$ cat config.mk
export PLATFORM = ihp-sg13g2
export DESIGN_NAME = prog_mod_counter
export DESIGN_NICKNAME = d
export VERILOG_FILES = /design/src/rtl/prog_mod_counter.sv
export SDC_FILE = /design/constraint.sdc
export NUM_CORES = 1
export LEC_CHECK = 0
export ABC_AREA = 1
export BUFFER_PORTS_ARGS = -buffer_cell sg13g2_buf_2
export CAP_MARGIN = 20
export CELL_PAD_IN_SITES_DETAIL_PLACEMENT = 0
export CELL_PAD_IN_SITES_GLOBAL_PLACEMENT = 2
export CORE_ASPECT_RATIO = 1.25
export CORE_UTILIZATION = 32
export CTS_CLUSTER_SIZE = 4
export DETAILED_ROUTE_END_ITERATION = 7
export GPL_TIMING_DRIVEN = 0
export HOLD_SLACK_MARGIN = 0.12
export PLACE_DENSITY_LB_ADDON = 0.15
export SLEW_MARGIN = 25
export SYNTH_ARGS = -nofsm -noshare
export SYNTH_HDL_FRONTEND = slang
export SYNTH_SLANG_ARGS = --single-unit
$ cat constraint.sdc
create_clock -name i_clk -period 2.4 [get_ports i_clk]
set_input_delay 0.48 -clock i_clk [delete_from_list [all_inputs] [get_ports i_clk]]
set_output_delay 0.48 -clock i_clk [all_outputs]
set_load 0.02 [all_outputs]
$ cat src/rtl/prog_mod_counter.sv
// prog_mod_counter: programmable modulo up/down counter with terminal-count pulse and divided clock
//   i_clk, i_areset_n        clock, asynchronous active-low reset
//   i_clear, i_load, i_en    synchronous clear > load > enable
//   i_load_val, i_max        load value, terminal value (modulus i_max+1)
//   i_up, i_mode             direction, clk_out mode (0 pulse, 1 toggle)
//   o_count, o_tc, o_clk_out registered count, wrap pulse, divided clock
module prog_mod_counter #(
  parameter int WIDTH   = 8,
  parameter int RST_DIR = 1
) (
  input  logic             i_clk,
  input  logic             i_areset_n,
  input  logic             i_clear,
  input  logic             i_load,
  input  logic [WIDTH-1:0] i_load_val,
  input  logic             i_en,
  input  logic             i_up,
  input  logic             i_mode,
  input  logic [WIDTH-1:0] i_max,
  output logic [WIDTH-1:0] o_count,
  output logic             o_tc,
  output logic             o_clk_out
);
  logic [WIDTH-1:0] r_count;
  logic             r_tc;
  logic             r_clk_out;
  logic             w_hit;
  logic             w_wrap;
  logic [WIDTH-1:0] w_step;
  if (WIDTH < 2 || RST_DIR < 0 || RST_DIR > 1) begin : g_bad_param
    $error("prog_mod_counter: WIDTH must be >= 2 and RST_DIR 0 or 1");
  end
  // out-of-range counts (after a load or a shrinking max) fall into the wrap branch
  always_comb begin
    w_hit  = i_up ? (r_count >= i_max) : (r_count == '0 || r_count > i_max);
    w_wrap = ~i_clear & ~i_load & i_en & w_hit;
    w_step = i_up ? (w_hit ? '0 : r_count + 1'b1) : (w_hit ? i_max : r_count - 1'b1);
  end
  always_ff @(posedge i_clk or negedge i_areset_n) begin
    if (!i_areset_n) begin
      r_count   <= '0;
      r_tc      <= 1'b0;
      r_clk_out <= 1'b0;
    end else begin
      r_count   <= i_clear ? '0 : i_load ? i_load_val : i_en ? w_step : r_count;
      r_tc      <= w_wrap;
      r_clk_out <= ~i_clear & (i_mode ? r_clk_out ^ w_wrap : w_wrap);
    end
  end
  assign o_count   = r_count;
  assign o_tc      = r_tc;
  assign o_clk_out = r_clk_out;
endmodule

==> results of run 1 <==
==> tightest hold or removal path, stage by stage (launching register included) <==
cell and delay [ns]:
dfrbpq_1 0.22, nand2_1 0.06, nand2_1 0.05
==> synth_stat cells (2+ instances only) <==
master | instances | area [um^2]
nor2b_1 | 8 | 72.6
nand2b_1 | 9 | 81.6
nand2_2 | 3 | 32.7
nor2_1 | 34 | 247
inv_1 | 21 | 114
nor3_1 | 3 | 27.2
xnor2_1 | 11 | 160
nor2_2 | 2 | 21.8
dfrbpq_1 | 10 | 490
nand2_1 | 50 | 363
o21ai_1 | 19 | 172
nand3_1 | 6 | 54.4
a21oi_1 | 12 | 109
==> cells by family (layout without fill, tap and decap cells) <==
group | after synthesis | count (layout)
AND/OR/NAND/NOR | 116 | 116
AO/OA/AOI/OAI | 31 | 31
buffers and inverters | 24 | 62
flip-flops | 10 | 10
XOR/XNOR | 12 | 12
==> how the worst max path moves through the flow <==
stage                     cells past startpoint         end  slack (ns)
final                                        13  o_count[7]        0.72
after global routing                         13  o_count[7]        0.48
after CTS                                    13  o_count[7]        0.70
after detailed placement                     13  o_count[7]        0.53
after global placement                       12   o_clk_out        0.58
after floorplan                              13  o_count[1]        0.90
==> layout make-up <==
class / count / area, um^2
Fill cell: 449 / 3770
Buffer: 3 / 39.9
Sequential cell: 10 / 490
Multi-Input combinational cell: 159 / 1370
Inverter: 21 / 114
Clock buffer: 3 / 43.5
Timing Repair Buffer: 35 / 308
==> per-layer routing <==
metal | part of all wire | track usage
Metal2 | 0.56 | 0.133
Metal5 | 0.00021 | 0
Metal3 | 0.42 | 0.0819
Metal4 | 0.018 | 0
==> flip-flops by register name, summed over array words and instances (netlist names) <==
register / flops
o_count: 8
o_clk_out: 1
o_tc: 1
==> through the flow <==
step / setup slack [ns] / hold slack [ns] / utilization
after floorplan: 0.901 / 0.375 / -
after global placement: 0.580 / 0.344 / 0.373
after detailed placement: 0.529 / 0.350 / 0.379
after CTS: 0.700 / 0.365 / 0.386
after global routing: 0.483 / 0.381 / 0.386
final: 0.720 / 0.356 / 0.386
==> report_power, final <==
part	internal, mW	switching [mW]	total, mW
clock network	0.0459	0.0387	0.0848
registers	0.245	0.0159	0.261
logic	0.0783	0.111	0.189
total	0.369	0.165	0.535
==> summary.md, run 1 <==
| Metric | Value |
|---|---|
| Post-DP Area | `0.00232 mm^2` |
| Overall power | `0.535 mW` |
| Max-fanout violation count | `0` |
| Chip width | `106 um` |
| Synth unique cells | `18` |
| Net Count, Synth | `216` |
| Metal2 wire length | `2.66 mm` |
| Wire per inst | `20.6 um` |
| Metal4 WL | `87 um` |
| Hold Crit Depth | `2` |
| Post-CTS Setup Inserts | `0` |
| Largest family of logic cells by synthesized area | `simple AND/OR/NAND/NOR gates` |
| Crit path required time | `2.46 ns` |
| FF+latch count, synth | `10` |
| Overflow left after global routing | `0` |
| Most frequent cells in the layout | `nand2_1, nor2_1, buf_2` |
| RSZ-0062 raised after global routing | `no` |
| First-pass detailed-route iteration total | `4` |
| Kind of critical path | `input port to flip-flop` |
| Crit Path Max Fanout | `8` |
| Layout overhead on the synthesized area | `17.5%` |
| Commonest non-fill, non-tap cell in the layout | `nand2_1` |
| Num ports | `33` |
| Share of layout cells above drive strength 1 | `0.177` |
| DR iter-0 viols | `30` |
| Hold Crit Class | `flip-flop to flip-flop` |
| Vias in the first global route | `1332` |
| Routed Antenna Nets | `0` |
| Clock latency at the later pin of the worst-skew pair | `0.17 ns` |
| Vias per cell | `5.47` |
| Normalized max-slew margin | `0.860` |
| TritonCTS clock tree | `built` |
| Crit path launch type | `input port` |
| Hold buffer count at CTS | `0` |
| Starting Density | `0.329` |
| Max-slew violations | `0` |
| Syn avg cell area | `10.4 um^2` |
| GP Congestion | `0.496` |
| Peak Freq | `595 MHz` |
| Most common cell on crit path | `nand2_1` |
| Worst hold start | `o_count[3]` |
| Initial antenna violation count | `0` |
| Critical path origin | `i_up` |
| Sink Count | `10` |
| Register area share after synthesis | `0.243` |
| Row count | `23` |
| Post-route cell area | `0.00237 mm^2` |
| Area of the die | `0.0131 mm^2` |
| Tmin final | `1.68 ns` |
| WHS Endpoint | `o_count[3]` |
| First-pass GRT wire length | `7.66 mm` |
| Peak supply drop | `3.77 mV` |
| Tapcells | `0` |
| Setup TNS | `0 ns` |
| Reg2reg setup slack | `0.80 ns` |
| R2r endpoint | `o_clk_out` |
| Routed wl Metal3 | `2.00 mm` |
| CTS H-tree depth | `1` |
| Core outline area | `0.00613 mm^2` |
| Final setup vio count | `0` |
| Final hold vios | `0` |
| P_leak | `237 nW` |
| Slowest cell on crit path | `buf_1` |
| PD cells | `226 mW/mm^2` |
| Mux contribution to synthesized area | `0` |
| Slowest cell delay on critical path | `0.18 ns` |
| Port Buffers | `30` |
| Post-CTS Resized | `0` |
| Ys Warns | `1` |
| CP Cell Sequence | `buf_2, inv_1, buf_1, o21ai_1, nor3_1, nand2_1, nand2_1, o21ai_1, nand2_1, nand2_1, o21ai_1, nand2b_1, nand2_1` |
| Tot GR Track Use | `0.0525` |
| Drt drc | `0` |
| Layout Nets | `256` |
| DPL Wire Length | `4.06 mm` |
| CP Data Arrival Time | `1.74 ns` |
| Max Root-Sink Buffers | `2` |
| WL final | `4.75 mm` |
| Largest net degree at the start of global routing | `9` |
| Buf/Inv on CP | `3` |
| Status | `complete, no violations` |
| Final Skew | `0.00458 ns` |
| Most used DFF post-synth | `dfrbpq_1` |
| Slew @ Worst Pin | `0.351 ns` |
| R2R depth | `12` |
| Chip Height | `124 um` |
| CTS Buf Count | `3` |
| XOR/XNOR Fraction of Synth Area | `0.0864` |
| Post-synthesis simple-gate area fraction | `0.455` |
| Max Cap Viol | `0` |
| Final Cycle Share | `0.700` |
| CP endpoint kind | `flip-flop` |
| Cell family with most CP delay | `simple AND/OR/NAND/NOR gates` |
| Layout Cells excl Fill | `231` |
| Root Driver | `buf_4` |
| Synth Instances | `193` |
| Clock slew at reported path FFs | `0.04 ns` |
| Total number of vias | `1264` |
| Ant. Diodes | `0` |
| Placed insts | `228` |
| R2r startpoint | `o_count[6]` |
| Compound-Gate Fraction of Synth Area | `0.140` |
| Synth Cell Area | `0.00202 mm^2` |
No activity file was read; power rests on OpenSTA's default activity.
==> inputs of run 2 (changes only) <==
--- a/config.mk
+++ b/config.mk
@@ -11,7 +11,7 @@
 export CELL_PAD_IN_SITES_DETAIL_PLACEMENT = 0
 export CELL_PAD_IN_SITES_GLOBAL_PLACEMENT = 2
 export CORE_ASPECT_RATIO = 1.25
-export CORE_UTILIZATION = 32
+export CORE_UTILIZATION = 27
 export CTS_CLUSTER_SIZE = 4
 export DETAILED_ROUTE_END_ITERATION = 7
 export GPL_TIMING_DRIVEN = 0
==> constraint.sdc (replaced) <==
create_clock -name i_clk -period 1.39 [get_ports i_clk]
set_input_delay 0.278 -clock i_clk [delete_from_list [all_inputs] [get_ports i_clk]]
set_output_delay 0.278 -clock i_clk [all_outputs]
set_load 0.02 [all_outputs]
==> summary.md, run 2 (synthesized netlist as in run 1, its figures left out) <==
| Metric | Value |
|---|---|
| Clock latency at the later pin of the worst-skew pair | `0.17 ns` |
| CP Data Arrival Time | `1.39 ns` |
| CTS H-tree depth | `1` |
| TritonCTS clock tree | `built` |
| Final hold vios | `0` |
| Commonest non-fill, non-tap cell in the layout | `buf_1` |
| DP Worst Slack | `-0.339 ns` |
| Slew @ Worst Pin | `0.250 ns` |
| Vias per cell | `5.03` |
| Chip Height | `132 um` |
| Drt drc | `0` |
| Total number of vias | `1402` |
| Root Driver | `buf_4` |
| Hold WS | `0.296 ns` |
| Layout overhead on the synthesized area | `44.5%` |
| Hold buffer count at CTS | `0` |
| R2R depth | `12` |
| Max-fanout violation count | `0` |
| Core outline area | `0.00726 mm^2` |
| Wire per inst | `19.8 um` |
| Chip width | `112 um` |
| Num ports | `33` |
| Crit Path Max Fanout | `5` |
| Clock power share | `0.134` |
| Tot GR Track Use | `0.0529` |
| GP Congestion | `0.501` |
| Overflow left after global routing | `0` |
| Sink Count | `10` |
| Final Cycle Share | `0.963` |
| Vias in the first global route | `1515` |
| Max-slew violations | `0` |
| Largest net degree at the start of global routing | `9` |
| P_leak | `279 nW` |
| Final setup vio count | `0` |
| Initial antenna violation count | `0` |
| Starting Density | `0.278` |
| PD cells | `360 mW/mm^2` |
| Status | `complete, no violations` |
| Tapcells | `0` |
| Row count | `25` |
| Ant. Diodes | `0` |
| Peak supply drop | `4.65 mV` |
| Port Buffers | `30` |
| Max Cap Viol | `0` |
| First-pass detailed-route iteration total | `4` |
| Max Root-Sink Buffers | `2` |
| RSZ-0062 raised after global routing | `yes` |
| Overall power | `1.05 mW` |
| Area of the die | `0.0148 mm^2` |
| CTS Buf Count | `3` |
| Net Sw Frac | `0.322` |
| Power Internal | `0.710 mW` |
| Kind of critical path | `flip-flop to flip-flop` |
| Routed Antenna Nets | `0` |
| Max reg flops | `8` |
| Normalized max-slew margin | `0.900` |
| Reg power frac | `0.434` |
| Peak Freq | `747 MHz` |
| DR iter-0 viols | `91` |
| WL final | `5.53 mm` |
| Sw Pwr | `0.337 mW` |
| DPL Wire Length | `4.26 mm` |
| Clock slew at reported path FFs | `0.04 ns` |
| First-pass GRT wire length | `8.80 mm` |
| CP endpoint kind | `flip-flop` |
| Share of layout cells above drive strength 1 | `0.355` |
| Worst setup margin | `0.0518 ns` |
| Crit path launch type | `flip-flop` |
| Tmin final | `1.34 ns` |
| Layout Nets | `304` |
| Most frequent cells in the layout | `buf_1, nand2_1, buf_2` |
| Crit path required time | `1.45 ns` |
| Final Skew | `0.00125 ns` |
| Hold Crit Class | `input port to asynchronous set/reset pin` |
| Comb pwr share | `0.433` |
run 2: repair_timing:
action | 4_1_cts | 5_1_grt
endpoints found under the setup margin | 10 | 10
setup buffers | 29 | 22
resized for setup | 28 | 33
endpoints found under the hold margin | 0 | 0
pin swaps | 11 | 28
run 2: path summary, 6_finish.rpt:
kind | startpoint | end | slack [ns]
setup / recovery | o_count[1] | o_clk_out | 0.05
hold / removal | i_areset_n | o_count[3] | 0.30
setup reg to reg | o_count[1] | o_clk_out | 0.05
hold reg to reg | o_clk_out | o_clk_out | 0.38
max in group asynchronous | i_areset_n | o_clk_out | 0.78
min in group i_clk | i_en | o_count[7] | 0.33
run 2: power groups by stage:
stage / Clock, mW / Sequential, mW / Combinational, mW
after floorplan: 0 / 0.465 / 0.213
after global placement: 0 / 0.457 / 0.328
after detailed placement: 0 / 0.458 / 0.332
after CTS: 0.145 / 0.457 / 0.395
after global routing: 0.156 / 0.457 / 0.506
final: 0.140 / 0.454 / 0.453
run 2: metal layers:
layer,up-vias,routed length [um],track usage
Metal5,-,0,0
Metal4,0,77,0
Metal3,10,2340,0.0820
Metal2,609,3110,0.135
Metal1,783,-,-
run 2: cell type report:
class | instances | area [um^2]
Multi-Input combinational cell | 159 | 1520
Buffer | 2 | 21.8
Clock buffer | 3 | 43.5
Inverter | 21 | 134
Fill cell | 522 | 4350
Timing Repair Buffer | 84 | 686
Sequential cell | 10 | 504
run 2: stage by stage:
step | utilization | cell area (um^2) | TNS (ns) | std cells
final | 0.401 | 2910 | 0 | 279
after global routing | 0.401 | 2910 | -0.485 | 279
after CTS | 0.365 | 2650 | 0 | 258
after floorplan | - | 2020 | 0 | 193
after detailed placement | 0.320 | 2320 | -2.76 | 228
after global placement | 0.315 | 2290 | -2.20 | 223
run 2: worst max-delay path, cell delays in order, from the launching register on:
cell      delay (ns)
dfrbpq_2        0.22
nor3_2          0.11
nand2_2         0.08
nor2_2          0.08
nand2_2         0.08
nor2_2          0.07
nand2_2         0.07
o21ai_1         0.11
buf_2           0.11
nand3_1         0.10
buf_2           0.11
nor2_2          0.04
nor2b_1         0.03
==> inputs of run 3 (changes only) <==
--- a/config.mk
+++ b/config.mk
@@ -5,13 +5,13 @@
 export SDC_FILE = /design/constraint.sdc
 export NUM_CORES = 1
 export LEC_CHECK = 0
-export ABC_AREA = 1
 export BUFFER_PORTS_ARGS = -buffer_cell sg13g2_buf_2
 export CAP_MARGIN = 20
 export CELL_PAD_IN_SITES_DETAIL_PLACEMENT = 0
 export CELL_PAD_IN_SITES_GLOBAL_PLACEMENT = 2
 export CORE_ASPECT_RATIO = 1.25
-export CORE_UTILIZATION = 27
+export CORE_UTILIZATION = 31
+export CTS_BUF_LIST = sg13g2_buf_8
 export CTS_CLUSTER_SIZE = 4
 export DETAILED_ROUTE_END_ITERATION = 7
 export GPL_TIMING_DRIVEN = 0
==> summary.md, run 3 <==
| Metric | Value |
|---|---|
| Status | `finished with violations` |
| Failing checks | `negative setup slack` |
| Wire per inst | `24.8 um` |
| Fill cell count | `500` |
| Most frequent cells in the layout | `buf_1, buf_2, a21oi_1` |
| Synth top area share | `0.214` |
| CTS H-tree depth | `1` |
| Top-count cell post-synth | `a21oi_1` |
| XOR/XNOR Fraction of Synth Area | `0.0952` |
| Final setup vio count | `9` |
| Crit Path Max Fanout | `4` |
| Initial antenna violation count | `0` |
| Register area share after synthesis | `0.214` |
| Layout overhead on the synthesized area | `46.0%` |
| Crit path launch type | `input port` |
| Num ports | `33` |
| Layout Nets | `308` |
| Final Skew | `0.000875 ns` |
| CTS Buf Count | `3` |
| Compound-Gate Fraction of Synth Area | `0.243` |
| Net Count, Synth | `209` |
| Peak supply drop | `5.09 mV` |
| Worst setup margin | `-0.123 ns` |
| WL final | `7.03 mm` |
| Synth Cell Area | `0.00229 mm^2` |
| Max-fanout violation count | `0` |
| Chip Height | `131 um` |
| Tapcells | `0` |
| Final Cycle Share | `1.09` |
| Largest net degree at the start of global routing | `9` |
| Max reg flops | `8` |
| Highest metal used | `Metal4` |
| Commonest non-fill, non-tap cell in the layout | `buf_1` |
| Kind of critical path | `input port to flip-flop` |
| Hold Crit Class | `input port to asynchronous set/reset pin` |
| Layout Cells excl Fill | `284` |
| Crit path required time | `1.38 ns` |
| Ys Warns | `1` |
| DR iter-0 viols | `144` |
| Metal4 WL | `315 um` |
| Synth Instances | `186` |
| Routed Antenna Nets | `0` |
| TritonCTS clock tree | `built` |
| Sink Count | `10` |
| CP Data Arrival Time | `1.50 ns` |
| Post-route cell area | `0.00334 mm^2` |
| Most used DFF post-synth | `dfrbpq_1` |
| Routed wl Metal3 | `2.74 mm` |
| Chip width | `112 um` |
| Normalized max-slew margin | `0.890` |
| Clock slew at reported path FFs | `0.03 ns` |
| Starting Density | `0.317` |
| Core outline area | `0.00721 mm^2` |
| Post-synthesis simple-gate area fraction | `0.328` |
| Metal2 wire length | `3.98 mm` |
| Vias per cell | `6.05` |
| Post-DP Area | `0.00266 mm^2` |
| Peak Freq | `661 MHz` |
| Leading area contributor after synthesis | `dfrbpq_1` |
| FF+latch count, synth | `10` |
| Overall power | `1.16 mW` |
| Synth unique cells | `31` |
| R2R depth | `11` |
| GP Congestion | `0.484` |
| Synth cell count leaders | `a21oi_1, inv_1, nor2_1` |
| Share of layout cells above drive strength 1 | `0.292` |
| Slew @ Worst Pin | `0.275 ns` |
| Mux contribution to synthesized area | `0.0238` |
| Top cells by area, synth | `dfrbpq_1, a21oi_1, a221oi_1` |
| Overflow left after global routing | `0` |
| Hold buffer count at CTS | `0` |
| Syn avg cell area | `12.3 um^2` |
| Max Cap Viol | `0` |
| Drt drc | `0` |
| Clock latency at the later pin of the worst-skew pair | `0.13 ns` |
| Hold WS | `0.334 ns` |
| First-pass detailed-route iteration total | `4` |
| CP endpoint kind | `flip-flop` |
| RSZ-0062 raised after global routing | `yes` |
| Largest family of logic cells by synthesized area | `simple AND/OR/NAND/NOR gates` |
| Ant. Diodes | `0` |
| Final hold vios | `0` |
| Max Root-Sink Buffers | `2` |
| DPL Wire Length | `5.37 mm` |
| Max-slew violations | `0` |
| Tot GR Track Use | `0.0667` |
| Row count | `25` |
| P_leak | `253 nW` |
| Port Buffers | `31` |
| PD cells | `347 mW/mm^2` |
| Vias in the first global route | `1641` |
| Tmin final | `1.51 ns` |
| Placed insts | `229` |
| First-pass GRT wire length | `11.0 mm` |
| Total number of vias | `1718` |
| Area of the die | `0.0147 mm^2` |
| Root Driver | `buf_8` |
run 3: cell count changes after synthesis, sizes merged, moves of 6 or more:
cell / delta
a221oi: +13
o21ai: -11
buf: +7
nand2: -43
nor2: -20
and2: +6
nor4: +6
a21oi: +11
xor2: +7
run 3: worst paths after layout:
path,startpoint,endpoint,slack [ns]
min in group i_clk,i_load_val[7],o_count[7],0.34
worst min register to register,o_clk_out,o_clk_out,0.37
max in group asynchronous,i_areset_n,o_count[3],0.76
worst max-delay path,i_max[7],o_count[7],-0.12
worst max register to register,o_count[1],o_count[7],-0.12
worst min-delay path,i_areset_n,o_count[6],0.33
run 3: cells by family after synthesis:
group                     count (synthesis)
buffers and inverters                    27
and+or+nand+nor                          80
xor gates and xnor gates                 15
AOI/OAI and AO/OA                        51
DFF                                      10
muxes                                     3
run 3: layout make-up:
type | count | area, um^2 | area share
Sequential cell | 10 | 503 | 0.150
Clock inverter | 1 | 5.44 | 0.00163
Buffer | 8 | 99.8 | 0.0299
Clock buffer | 3 | 70.8 | 0.0212
Timing Repair Buffer | 96 | 900 | 0.269
Multi-Input combinational cell | 149 | 1670 | 0.499
Inverter | 17 | 96.2 | 0.0288
run 3: metrics by stage:
stage | setup WS, ns | setup TNS [ns] | util
finish | -0.123 | -0.686 | 0.463
global route | -0.224 | -1.58 | 0.463
CTS | -0.118 | -0.609 | 0.435
detailed placement | -0.485 | -3.69 | 0.369
global placement | -0.346 | -2.36 | 0.356
floorplan | -0.0375 | -0.0375 | -
run 3: metal layers:
metal,up-vias,track usage
Metal1,873,-
Metal2,790,0.186
Metal3,55,0.0914
Metal4,0,0
Metal5,-,0
run 3: timing repair:
| item | in CTS | in global routing |
|---|---|---|
| endpoints found under the setup margin | 10 | 10 |
| setup buffers | 30 | 28 |
| pin swaps | 20 | 15 |
| gates resized for setup | 42 | 11 |
| endpoints found under the hold margin | 0 | 0 |
run 3: where the power goes:
group	switching [mW]	total (mW)	internal, mW
Clock	0.0799	0.241	0.161
Sequential	0.0172	0.443	0.426
Combinational	0.243	0.474	0.231
Total	0.340	1.16	0.818
run 3: worst max-delay path, stage by stage:
cell and delay [ns]:
buf_2 0.08, xor2_1 0.12, nor4_2 0.18, inv_1 0.08, a21o_2 0.16, buf_8 0.08
a221oi_1 0.14, buf_2 0.13, buf_2 0.08, nand2_2 0.04, a221oi_1 0.11
